`src/rtl/alu_pkg.sv`:
```
// Shared types and constants for the ALU datapath and its transaction driver.
package alu_pkg;

    localparam int ALU_WIDTH = 8;
    localparam int ALU_DEPTH = 3;

    localparam int FLAG_Z = 0;
    localparam int FLAG_C = 1;
    localparam int FLAG_V = 2;

    typedef enum logic [ALU_DEPTH-1:0] {
        OP_ADD = 3'd0,
        OP_SUB = 3'd1,
        OP_AND = 3'd2,
        OP_OR  = 3'd3,
        OP_NOR = 3'd4,
        OP_SHL = 3'd5,
        OP_SHR = 3'd6,
        OP_EQ  = 3'd7
    } alu_op_e;

    typedef enum logic [1:0] {
        IDLE = 2'd0,
        EXEC = 2'd1,
        RESP = 2'd2
    } drv_state_e;

endpackage

```
`src/rtl/alu_txn_stats.sv`:
```
// Sticky carry/overflow bits and saturating completed-op counter; clear beats a coincident hit.
module alu_txn_stats #(
    parameter int CNT_W = 16
) (
    input  logic             clk,
    input  logic             rst,
    input  logic             clear,
    input  logic             hit,
    input  logic             carry,
    input  logic             overflow,
    output logic             sticky_carry,
    output logic             sticky_overflow,
    output logic [CNT_W-1:0] count
);

    always_ff @(posedge clk) begin
        if (rst || clear) begin
            sticky_carry    <= 1'b0;
            sticky_overflow <= 1'b0;
            count           <= '0;
        end else if (hit) begin
            sticky_carry    <= sticky_carry | carry;
            sticky_overflow <= sticky_overflow | overflow;
            if (count != {CNT_W{1'b1}}) begin
                count <= count + CNT_W'(1);
            end
        end
    end

endmodule

```
`src/rtl/alu_txn_driver.sv`:
```
// Command/response front-end for the combinational ALU: IDLE waits for a command,
// EXEC lets the registered operands settle through the ALU, RESP holds the captured result.
module alu_txn_driver
    import alu_pkg::*;
#(
    parameter int WIDTH = ALU_WIDTH,
    parameter int DEPTH = ALU_DEPTH,
    parameter int CNT_W = 16
) (
    input  logic             clk,
    input  logic             rst,
    input  logic             cmd_valid,
    output logic             cmd_ready,
    input  logic [WIDTH-1:0] cmd_a,
    input  logic [WIDTH-1:0] cmd_b,
    input  logic [DEPTH-1:0] cmd_op,
    input  logic             cmd_chain,
    output logic [WIDTH-1:0] alu_operand_a,
    output logic [WIDTH-1:0] alu_operand_b,
    output logic [DEPTH-1:0] alu_opcode,
    input  logic [WIDTH-1:0] alu_y,
    input  logic             alu_carry,
    input  logic             alu_zero,
    input  logic             alu_overflow,
    output logic             rsp_valid,
    input  logic             rsp_ready,
    output logic [WIDTH-1:0] rsp_y,
    output logic [2:0]       rsp_flags,
    input  logic             clear_stats,
    output logic             sticky_carry,
    output logic             sticky_overflow,
    output logic [CNT_W-1:0] op_count
);

    drv_state_e       state_q, state_d;
    logic             load;
    logic             handshake;
    logic [WIDTH-1:0] chain_q;

    always_ff @(posedge clk) begin
        if (rst) begin
            state_q <= IDLE;
        end else begin
            state_q <= state_d;
        end
    end

    always_comb begin
        state_d   = state_q;
        cmd_ready = 1'b0;
        load      = 1'b0;
        handshake = 1'b0;
        unique case (state_q)
            IDLE: begin
                cmd_ready = 1'b1;
                if (cmd_valid) begin
                    load    = 1'b1;
                    state_d = EXEC;
                end
            end
            EXEC: begin
                state_d = RESP;
            end
            RESP: begin
                if (rsp_ready) begin
                    handshake = 1'b1;
                    cmd_ready = 1'b1;
                    if (cmd_valid) begin
                        load    = 1'b1;
                        state_d = EXEC;
                    end else begin
                        state_d = IDLE;
                    end
                end
            end
            default: begin
                state_d = IDLE;
            end
        endcase
    end

    // Operand registers only move on an accepted command, so idle X on cmd_* never lands.
    always_ff @(posedge clk) begin
        if (rst) begin
            alu_operand_a <= '0;
            alu_operand_b <= '0;
            alu_opcode    <= '0;
        end else if (load) begin
            alu_operand_a <= cmd_chain ? chain_q : cmd_a;
            alu_operand_b <= cmd_b;
            alu_opcode    <= cmd_op;
        end
    end

    always_ff @(posedge clk) begin
        if (rst) begin
            rsp_y     <= '0;
            rsp_flags <= '0;
            chain_q   <= '0;
        end else if (state_q == EXEC) begin
            rsp_y             <= alu_y;
            rsp_flags[FLAG_Z] <= alu_zero;
            rsp_flags[FLAG_C] <= alu_carry;
            rsp_flags[FLAG_V] <= alu_overflow;
            chain_q           <= alu_y;
        end
    end

    assign rsp_valid = (state_q == RESP);

    alu_txn_stats #(
        .CNT_W(CNT_W)
    ) u_stats (
        .clk            (clk),
        .rst            (rst),
        .clear          (clear_stats),
        .hit            (handshake),
        .carry          (rsp_flags[FLAG_C]),
        .overflow       (rsp_flags[FLAG_V]),
        .sticky_carry   (sticky_carry),
        .sticky_overflow(sticky_overflow),
        .count          (op_count)
    );

endmodule
```
`config.mk`:
```
export PLATFORM = asap7
export DESIGN_NAME = alu_txn_driver
export DESIGN_NICKNAME = d
export VERILOG_FILES = /design/src/rtl/alu_pkg.sv /design/src/rtl/alu_txn_stats.sv /design/src/rtl/alu_txn_driver.sv
export SDC_FILE = /design/constraint.sdc
export NUM_CORES = 1
export LEC_CHECK = 0
export ABC_AREA = 0
export ABC_CLOCK_PERIOD_IN_PS = 170
export BUFFER_PORTS_ARGS = -buffer_cell BUFx2_ASAP7_75t_R
export CAP_MARGIN = 30
export CORE_AREA = 1 1 13.3 13.5
export CORNER = BC
export DETAILED_ROUTE_END_ITERATION = 8
export DIE_AREA = 0 0 14.3 14.5
export SYNTH_ARGS = -nofsm -noshare
export SYNTH_HDL_FRONTEND = slang
export SYNTH_SLANG_ARGS = --single-unit
```
`constraint.sdc`:
```
# times in ps, capacitances in fF
create_clock -name clk -period 170 [get_ports clk]
set_input_delay 17 -clock clk [delete_from_list [all_inputs] [get_ports clk]]
set_output_delay 17 -clock clk [all_outputs]
set_load 1 [all_outputs]
```
; Word level (Yosys, flattened, before mapping)
; Cells that the tools add are included.
[word_totals]
regBits = 50
inputBits = 36
output_inout_bits = 50
word_cells = 32
[op_classes]
n_addsub = 1
eq_ne = 5
n_mux = 11
bitwise_logic = 2
reduce_logical = 4
[ops]
columns = op, n
row1 = $add 16x1->16 const B, 1
row2 = $ne 16x16->1 const B, 1
row3 = $mux 8, 1
row4 = $pmux 2 s3, 1
row5 = $mux 1, 5
row6 = $mux 2, 2
row7 = $pmux 1 s2, 2
row8 = $reduce_and 2->1, 2
row9 = $eq 2x1->1 const B, 1
row10 = $eq 2x2->1 const B, 1
row11 = $logic_not 2->1, 1
row12 = $ne 2x1->1 const B, 1
row13 = $ne 2x2->1 const B, 1
row14 = $or 1x1->1, 2
row15 = $logic_or 1x1->1, 1

; Logic depth before layout (Yosys ltp)
; Gate-level depths: netlist of the first run.
[logic_depth]
depth_word = 3
ltp_mapped = 6
ltp_nobuf = 4

; Modules after synthesis
; From an unflattened synthesis of the first run, not the netlist that was laid out.
[unflattened]
hier_cells = 268
area_unflattened_um2 = 34.511
[modules_own_cells]
columns = mod, instances, cells_each, area_per_inst_um2, seq_area_each_um2
row1 = alu_txn_driver, 1, 153, 20.106, 9.331
row2 = alu_txn_stats, 1, 115, 14.405, 5.249

; Least setup slack after synthesis of the first run
; OpenSTA, ideal clock, no wires.
[synth_path]
kind = reg-to-reg
startpoint = register u_stats.count[8]
endpoint = register u_stats.count[1]
setup_time_ps = 15.2
arrival_ps = 174.0
required_time_ps = 154.8
setup_slack_ps = -19.2
stages_incl_launch_ff = 7
path_buffers = 2
synth_period_minus_slack_ps = 189.2
cell_sequence = DFFHQNx1 OR5x1 BUFx3 OR4x1 BUFx3 NAND2x1 AND3x2
[synth_via]
elab_chain_len = 2
[synth_rtl]
columns = item, line
row1 = start: declaration, alu_txn_stats.sv:13  ; output logic [CNT_W-1:0] count
row2 = start signal: assignment, alu_txn_stats.sv:25  ; count <= count + CNT_W'(1);
row3 = $ne 16x16->1, alu_txn_stats.sv:24  ; if (count != {CNT_W{1'b1}}) begin
row4 = $reduce_and 2->1 (no line), n/a
; Every way passes these cells.
; A chain may end at the register's enable or synchronous reset.

; Final worst setup path of the first run
[layout_path]
startpoint = register u_stats.count[0]
endpoint = register u_stats.count[10]
[layout_via]
elab_chain_len = 2
elab_cells_between_ends = 3
classes_between = add/sub: 1 / eq/ne: 1 / reduce/logical: 1
[layout_rtl]
columns = item
row1 = "parallel branches: the longest is 2 deep, another holds $add 16x1->16"
; Parallel ways; which one is timed is not known.

==> summary.md, run 1 <==
| Metric | Value |
|---|---|
| Initial Util | 0.232 |
| CP max FO | 7 |
| Clock share of power | 0.350 |
| Post-Synthesis Cell Area | 35.3 um^2 |
| Failing checks | setup timing |
| Largest net degree at the start of global routing | 25 |
| Skew-Pair Late Insertion Delay | 44 ps |
| Cell taking the most area after synthesis | DFFHQNx1 |
| Worst R2R End | u_stats.count[10]$_SDFFE_PP0P_ |
| Avg Inst Size Synth | 0.126 um^2 |
| CP required | 205 ps |
| Hold crit path type | input port to register |
| CTS tree | built |
| Pint | 768 uW |
| Power density over cell area | 20,500 nW/um^2 |
| Reg2reg path depth | 5 |
| Final Wtd Congestion | 0.535 |
| Wire per inst | 1.76 um |
| Vias | 2,966 |
| Worst R2R Start | u_stats.count[0]$_SDFFE_PP0P_ |
| Synthesized flop and latch total | 50 |
| Setup WS pre-CTS | -3.69 ps |
| Total gr overflow | 0 |
| Number of global-route vias before repair | 2,905 |
| Syn Nets | 316 |
| Part of the Yosys area used for sequential elements | 0.413 |
| Max H-tree Level | 2 |
| Post-layout min period | 175 ps |
| Total detailed-routing wirelength | 890 um |
| Core Area | 152 um^2 |
| Sequential power share | 0.478 |
| Layout Skew | 2.33 ps |
| Synth cell types | 26 |
| Die Width | 14.3 um |
| Post-layout instance area | 49.1 um^2 |
| Worst-Margin Slew | 107 ps |
| Maximum vdd drop | 4930 uV |
| Synth Warn # | 1 |
| Sw frac | 0.237 |
| CTS buffer count | 5 |
| Combinational power share | 0.172 |
| 1st-pass router iterations | 3 |
| Final Net Count | 449 |
| Crit. End Element | register |
| Vertical die dimension | 14.5 um |
| Clk buf depth | 2 |
| # diodes | 0 |
| Crit path from | u_stats.count[0]$_SDFFE_PP0P_ |
| Placed cell areas | 45.5 um^2 |
| Port bufs | 85 |
| Final hold vios | 0 |
| Die area | 207 um^2 |
| Drt first-iter violations | 60 |
| Final ANT Viol Nets | 0 |
| Gr usage total | 0.0531 |
| Hpwl dp | 689 um |
| Net Sw Power | 239 uW |
| Vias per cell | 5.86 |
| Max Cap Viol | 0 |
| Slew Limit Fails | 0 |
| Residual DRC | 0 |
| # clock sinks | 50 |
| First-pass GRT wire length | 1410 um |
| Layout area overhead | 39.0% |
| Clk slew on worst S/H paths | 21 ps |
| Critical path destination | u_stats.count[10]$_SDFFE_PP0P_ |
| Status | complete, but fails checks |
| Setup TNS | -8.29 ps |
| Startpoint type of the worst setup path | register |
| Crit path DAT | 210 ps |
| Synth top area share | 0.413 |
| Clock Root Buffer | BUFx4 |
| Worst R2R Setup Slack | -5 ps |
| Area contributors post-synth | DFFHQNx1 41%, OA211x2 11%, INVx1 6.6% |
| Min Hold Slack | 2.69 ps |
| Post-route setup slack | -5.07 ps |
| Pleak | 31.9 nW |
| IO Pins | 86 |
| Slew margin rel. | 0.666 |
| Share of cells above drive strength 1 | 0.543 |
| WS Path Type | register to register |
| # setup viols final | 3 |
| Fmax | 5710 MHz |
| Row cnt | 46 |
| Final period util | 1.03 |
| Syn Inst Count | 280 |
| RSZ-0062 raised after global routing | true |
power groups by stage:
stage / registers, mW / clock network, mW / logic, mW
2_1_floorplan: 0.498 / 0 / 0.104
3_3_place_gp: 0.499 / 0 / 0.159
3_5_place_dp: 0.499 / 0 / 0.160
4_1_cts: 0.481 / 0.361 / 0.173
5_1_grt: 0.482 / 0.373 / 0.183
6_report: 0.481 / 0.353 / 0.173
layout by cell type (no fill, tap or decap), types with 3 or more instances in the layout:
cell type  netlist  layout
AND2x2           4       4
AND3x1           6       6
AND3x2           3       3
AND5x1           4       4
AO21x1          19      19
AOI211x1         8       8
AOI21x1          4       4
BUFx2           13     111
BUFx3            5      33
BUFx4            0       5
DFFHQNx1        50      48
INVx1           53      52
NAND2x1         15      13
NOR2x1           9       9
NOR3x1           3       3
OA211x2         32      32
OA21x2           7       7
OAI21x1          6       6
OR2x2           13      13
OR3x1            7       6
OR4x2            2       3
OR5x1            7       7
through the flow:
step / util / cells / total power, mW
2_1_floorplan: - / 280 / 0.602
3_3_place_gp: 0.299 / 469 / 0.658
3_5_place_dp: 0.299 / 469 / 0.659
4_1_cts: 0.318 / 500 / 1.02
5_1_grt: 0.322 / 506 / 1.04
6_report: 0.322 / 506 / 1.01
cell usage after synthesis (all sizes together):
master / number
AND2: 4
AND3: 9
AND4: 2
AND5: 4
AO21: 19
AOI21: 4
AOI211: 8
BUF: 20
DFFHQN: 50
INV: 54
NAND2: 15
NOR2: 9
NOR3: 3
OA21: 7
OA211: 32
OA31: 2
OAI21: 6
OR2: 13
OR3: 7
OR4: 5
OR5: 7
flip-flops by register name, summed over array words and instances (netlist names):
signal / count
u_stats.sticky_carry: 1
state_q: 2
alu_operand_b: 8
alu_opcode: 3
u_stats.count: 16
alu_operand_a: 8
rsp_flags: 3
chain_q: 8
u_stats.sticky_overflow: 1
critical path, stage by stage, from the launching register on:
cell      delay [ps]
DFFHQNx1          41
OR4x2             38
OR5x1             36
BUFx6f            17
OR3x1             22
AOI211x1          11
per-layer routing:
metal / GRT usage / routed length, um
M5: 0.0215 / 44
M3: 0.0950 / 385
M4: 0.0238 / 67
M2: 0.121 / 393
M6: 0 / 0
M7: 0 / 0
timing repair:
| item | in CTS | in global routing |
|---|---|---|
| setup endpoints to repair | 6 | 16 |
| setup buffers | 0 | 3 |
| cloned | 0 | 0 |
| endpoints found under the hold margin | 22 | 3 |
| hold buffers | 23 | 3 |
| pin swaps | 2 | 9 |
| resized for setup | 0 | 4 |
how the worst min path moves through the flow:
stage / start / end / slack, ps / depth (start not counted)
floorplan: cmd_valid / state_q[0]$_SDFFE_PP0P_ / 18 / 1
global placement: cmd_valid / state_q[0]$_SDFFE_PP0P_ / 35 / 2
detailed placement: cmd_valid / state_q[0]$_SDFFE_PP0P_ / 35 / 2
CTS: alu_zero / rsp_flags[0]$_SDFFE_PP0P_ / 0.6 / 3
global route: alu_y[0] / chain_q[0]$_SDFFE_PP0P_ / 0.4 / 3
finish: alu_y[4] / chain_q[4]$_SDFFE_PP0P_ / 3 / 3
cells by family (layout without fill, tap and decap cells):
logic type | count (synthesis) | count (layout) | synth area share
AND/OR/NAND/NOR | 78 | 78 | 0.214
buffers and inverters | 74 | 208 | 0.115
AO/OA/AOI/OAI | 78 | 78 | 0.258
flip-flops | 50 | 50 | 0.413
layout make-up:
cell class | count | area (um^2)
Inverter | 54 | 2.41
Fill cell | 760 | 103
Timing Repair Buffer | 146 | 11.3
Sequential cell | 50 | 14.6
Clock buffer | 8 | 1.30
Tap cell | 92 | 2.68
Multi-Input combinational cell | 156 | 16.8
Note: power is estimated with default switching activity, not from simulation.
==> inputs of run 2 (changes only) <==
--- a/config.mk
+++ b/config.mk
@@ -13,6 +13,7 @@
 export CORNER = BC
 export DETAILED_ROUTE_END_ITERATION = 8
 export DIE_AREA = 0 0 14.3 14.5
+export SETUP_SLACK_MARGIN = 2.0
 export SYNTH_ARGS = -nofsm -noshare
 export SYNTH_HDL_FRONTEND = slang
 export SYNTH_SLANG_ARGS = --single-unit
==> constraint.sdc (replaced) <==
# times in ps, capacitances in fF
create_clock -name clk -period 170 [get_ports clk]
set_input_delay 17 -clock clk [delete_from_list [all_inputs] [get_ports clk]]
set_output_delay 17 -clock clk [all_outputs]
set_load 2 [all_outputs]
==> summary.md, run 2 (same netlist as run 1, synthesis figures left out) <==
| Metric | Value |
|---|---|
| Drt first-iter violations | 41 |
| Die area | 207 um^2 |
| Non-filler cells, final | 512 |
| Row cnt | 46 |
| Sw frac | 0.260 |
| Pleak | 32.7 nW |
| Clock Root Buffer | BUFx4 |
| RSZ-0062 raised after global routing | true |
| Slew Limit Fails | 0 |
| Power density over cell area | 20,100 nW/um^2 |
| Final hold vios | 0 |
| Clk slew on worst S/H paths | 23 ps |
| Commonest non-fill, non-tap cell in the layout | BUFx2 |
| Total gr overflow | 0 |
| Largest stage delay, worst path | 45 ps |
| CP max FO | 4 |
| Final Wtd Congestion | 0.543 |
| CP required | 208 ps |
| Final period util | 1.06 |
| Max Cap Viol | 0 |
| Vias per cell | 5.86 |
| Combinational power share | 0.191 |
| Hold Startpoint | alu_y[1] |
| Clock share of power | 0.329 |
| Post-route setup slack | -10.5 ps |
| Layout area overhead | 41.0% |
| Sequential power share | 0.480 |
| Worst R2R Start | u_stats.count[3]$_SDFFE_PP0P_ |
| Pint | 741 uW |
| Top reg by flops | u_stats.count |
| # clock sinks | 50 |
| Die Width | 14.3 um |
| Max FFs per register | 16 |
| Fmax | 5540 MHz |
| Final Net Count | 455 |
| CP bufs+invs | 1 |
| Net Sw Power | 260 uW |
| WS Path Type | register to register |
| Final ANT Viol Nets | 0 |
| Clk buf depth | 2 |
| DP Cell Count | 468 |
| Crit path from | u_stats.count[3]$_SDFFE_PP0P_ |
| Startpoint type of the worst setup path | register |
| Critical path, cell by cell | OR4x2 -> BUFx3 -> OR5x1 -> NOR3x1 -> OA21x2 |
| Core Area | 152 um^2 |
| CTS tree | built |
| Hpwl dp | 683 um |
| Min Hold Slack | 2.58 ps |
| Crit path DAT | 219 ps |
| Post-layout min period | 180 ps |
| Placed cell areas | 45.4 um^2 |
| Total detailed-routing wirelength | 897 um |
| # diodes | 0 |
| CP delay by family, top | simple AND/OR/NAND/NOR gates |
| 1st-pass router iterations | 3 |
| Port bufs | 85 |
| Number of global-route vias before repair | 2,908 |
| Worst-Margin Slew | 106 ps |
| Most frequent cells in the layout | 115 x BUFx2, 52 x INVx1, 48 x DFFHQNx1, 32 x OA211x2, 32 x BUFx3 |
| Status | complete, but fails checks |
| Skew-Pair Late Insertion Delay | 46 ps |
| Crit. End Element | register |
| Max H-tree Level | 2 |
| IO Pins | 86 |
| CTS buffer count | 5 |
| Vertical die dimension | 14.5 um |
| Slowest cell on crit path | OR5x1 |
| Largest net degree at the start of global routing | 25 |
| Initial Util | 0.232 |
| First-pass GRT wire length | 1400 um |
| Gr usage total | 0.0528 |
| Layout Skew | 3.87 ps |
| Slew margin rel. | 0.670 |
| Wire per inst | 1.75 um |
| Vias | 3,001 |
| # setup viols final | 8 |
| Residual DRC | 0 |
| Failing checks | setup timing |
| Share of cells above drive strength 1 | 0.552 |
| Hold crit path type | input port to register |
| Post-layout instance area | 49.7 um^2 |
| Maximum vdd drop | 5070 uV |
run 2: cell types whose count changed in the layout (fill, tap and decap cells not counted), sizes merged:
| cell | change |
|---|---|
| INV | +1 |
| BUF | +5 |
run 2: worst min-delay path, stage by stage:
cell and delay [ps]:
BUFx2 10, BUFx2 12, OA211x2 21
run 2: timing repair:
action                                  4_1_cts  5_1_grt
pin swaps                                     8       14
hold buffers                                 26        6
endpoints found under the hold margin        22        6
cloned                                        0        0
endpoints found under the setup margin       15       34
setup buffers                                 0        5
resized for setup                             2       15
run 2: worst paths after layout:
kind / slack, ps / cells after the start / end
setup / recovery: -10 / 5 / u_stats.count[11]$_SDFFE_PP0P_
hold / removal: 3 / 3 / chain_q[1]$_SDFFE_PP0P_
setup reg to reg: -10 / 5 / u_stats.count[11]$_SDFFE_PP0P_
hold reg to reg: 41 / 1 / alu_operand_a[2]$_SDFFE_PP0P_
run 2: area by class of cell:
class | instances | area, um^2
Clock buffer | 7 | 1.06
Clock inverter | 1 | 0.117
Fill cell | 754 | 102
Inverter | 54 | 2.43
Multi-Input combinational cell | 156 | 16.9
Sequential cell | 50 | 14.6
Tap cell | 92 | 2.68
Timing Repair Buffer | 152 | 11.9
run 2: stage by stage:
stage,utilization,total power [mW],setup slack (ps),TNS [ps]
after floorplan,-,0.610,-14.7,-95.4
after global placement,0.298,0.667,-11.6,-80.4
after detailed placement,0.298,0.668,-14.1,-98.5
after CTS,0.318,1.00,-10.7,-61.4
after global routing,0.327,1.03,-17.0,-101
final,0.327,1.00,-10.5,-53.3
run 2: power groups by stage:
| stage | logic [mW] | registers, mW | clock network, mW |
|---|---|---|---|
| 6_report | 0.191 | 0.481 | 0.330 |
| 5_1_grt | 0.200 | 0.482 | 0.349 |
| 4_1_cts | 0.183 | 0.481 | 0.336 |
| 3_5_place_dp | 0.169 | 0.499 | 0 |
| 3_3_place_gp | 0.168 | 0.499 | 0 |
| 2_1_floorplan | 0.112 | 0.498 | 0 |
run 2: layer usage:
layer / global-route usage / wire [um] / vias to the layer above
M7: 0 / 0 / -
M6: 0 / 0 / 0
M1: - / - / 1229
M3: 0.0950 / 399 / 140
M5: 0.0204 / 41 / 0
M2: 0.119 / 386 / 1583
M4: 0.0253 / 69 / 49
==> inputs of run 3 (changes only) <==
==> constraint.sdc (replaced) <==
# times in ps, capacitances in fF
create_clock -name clk -period 170 [get_ports clk]
set_input_delay 17 -clock clk [delete_from_list [all_inputs] [get_ports clk]]
set_output_delay 17 -clock clk [all_outputs]
set_load 1 [all_outputs]
==> summary.md, run 3 (same netlist as run 1, synthesis figures left out) <==
| Metric | Value |
|---|---|
| Pleak | 32.2 nW |
| CP max FO | 7 |
| Layout area overhead | 39.5% |
| Post-layout instance area | 49.2 um^2 |
| Hold crit path type | input port to register |
| Final core occ | 0.323 |
| Max FFs per register | 16 |
| Slew margin rel. | 0.669 |
| Post-layout min period | 174 ps |
| Post-route setup slack | -4.11 ps |
| Crit. End Element | register |
| Final Net Count | 449 |
| Residual DRC | 0 |
| Initial Util | 0.232 |
| Largest net degree at the start of global routing | 25 |
| Row cnt | 46 |
| Commonest non-fill, non-tap cell in the layout | BUFx2 |
| Drt first-iter violations | 70 |
| Critical path destination | u_stats.count[10]$_SDFFE_PP0P_ |
| Worst R2R End | u_stats.count[10]$_SDFFE_PP0P_ |
| Hpwl dp | 689 um |
| Reg2reg path depth | 5 |
| 1st-pass router iterations | 3 |
| Max H-tree Level | 2 |
| Power density over cell area | 20,500 nW/um^2 |
| Total detailed-routing wirelength | 890 um |
| Worst R2R Start | u_stats.count[3]$_SDFFE_PP0P_ |
| Crit path from | u_stats.count[3]$_SDFFE_PP0P_ |
| Slew Limit Fails | 0 |
| Placed cell areas | 45.5 um^2 |
| Port bufs | 85 |
| Die Width | 14.3 um |
| Most frequent cells in the layout | 110 x BUFx2, 52 x INVx1, 48 x DFFHQNx1, 34 x BUFx3, 32 x OA211x2 |
| Final ANT Viol Nets | 0 |
| First-pass GRT wire length | 1410 um |
| Final hold vios | 0 |
| Die area | 207 um^2 |
| Vias | 2,976 |
| # clock sinks | 50 |
| CP required | 205 ps |
| Total gr overflow | 0 |
| CTS buffer count | 5 |
| Core Area | 152 um^2 |
| Layout Skew | 2.39 ps |
| Final Wtd Congestion | 0.535 |
| Vertical die dimension | 14.5 um |
| Fmax | 5740 MHz |
| Top reg by flops | u_stats.count |
| Gr usage total | 0.0532 |
| Vias per cell | 5.88 |
| Skew-Pair Late Insertion Delay | 45 ps |
| Share of cells above drive strength 1 | 0.543 |
| Clk buf depth | 2 |
| Worst R2R Setup Slack | -4 ps |
| CTS tree | built |
| Max Cap Viol | 0 |
| # setup viols final | 2 |
| Worst-Margin Slew | 106 ps |
| # diodes | 0 |
| WS Path Type | register to register |
| Clock Root Buffer | BUFx4 |
| IO Pins | 86 |
| Startpoint type of the worst setup path | register |
| Number of global-route vias before repair | 2,910 |
| Clk slew on worst S/H paths | 21 ps |
| Status | complete, but fails checks |
| Wire per inst | 1.76 um |
| Crit path DAT | 209 ps |
| Hold path depth | 4 |
| Maximum vdd drop | 4930 uV |
| Failing checks | setup timing |
| Final period util | 1.02 |
| RSZ-0062 raised after global routing | true |
==> run 3: cell count changes in the layout (fill, tap and decap cells not counted) <==
cell	delta
BUFx12	+1
BUFx3	+2
INVx6	-1
BUFx6f	-3
OR5x1	+1
OR5x2	-1
BUFx2	-5
==> run 3: how the worst min path moves through the flow <==
stage | to | from
floorplan | state_q[0]$_SDFFE_PP0P_ | cmd_valid
global placement | state_q[0]$_SDFFE_PP0P_ | cmd_valid
detailed placement | state_q[0]$_SDFFE_PP0P_ | cmd_valid
CTS | rsp_flags[0]$_SDFFE_PP0P_ | alu_zero
global route | chain_q[0]$_SDFFE_PP0P_ | alu_y[0]
finish | u_stats.count[15]$_SDFFE_PP0P_ | clear_stats
==> run 3: layout make-up <==
type                       count  area, um^2
sequential                    50        14.6
clock buffer                   8        1.30
multi-input combinational    156        16.9
tap                           92        2.68
timing repair buffer         146        11.3
fill                         757         103
inverter                      54        2.43
==> run 3: critical path, stage by stage (launching register included) <==
cell and delay, ps:
DFFHQNx1 41, OR4x2 38, OR5x1 36, BUFx6f 17, OR3x1 22, AOI211x1 11
==> run 3: where the power goes <==
part | switching (mW) | internal (mW) | total, mW
Sequential | 0.0108 | 0.470 | 0.481
Combinational | 0.0785 | 0.0963 | 0.175
Clock | 0.150 | 0.203 | 0.353
==> run 3: repair_timing <==
| item | CTS | global route |
|---|---|---|
| hold buffers | 23 | 3 |
| pin swaps | 4 | 8 |
| gates resized for setup | 0 | 9 |
| hold endpoints to repair | 22 | 3 |
| setup endpoints to repair | 9 | 28 |
| gates cloned | 0 | 0 |
| setup buffers | 1 | 2 |
==> run 3: routing by layer <==
metal	GRT usage	routed length, um
M2	0.121	393
M3	0.0950	385
M7	0	0
M4	0.0238	66
M6	0	0
M5	0.0215	44
==> run 3: per-stage QoR <==
stage / total power, mW / std cells / hold WS (ps) / setup slack [ps] / TNS, ps
2_1_floorplan: 0.602 / 280 / 17.9 / -14.7 / -95.4
3_3_place_gp: 0.658 / 469 / 34.9 / -2.62 / -6.11
3_5_place_dp: 0.659 / 469 / 35.4 / -3.69 / -25.9
4_1_cts: 1.02 / 501 / 0.642 / -4.00 / -9.56
5_1_grt: 1.04 / 506 / 0.373 / -9.00 / -30.9
6_report: 1.01 / 506 / 2.79 / -4.11 / -6.53
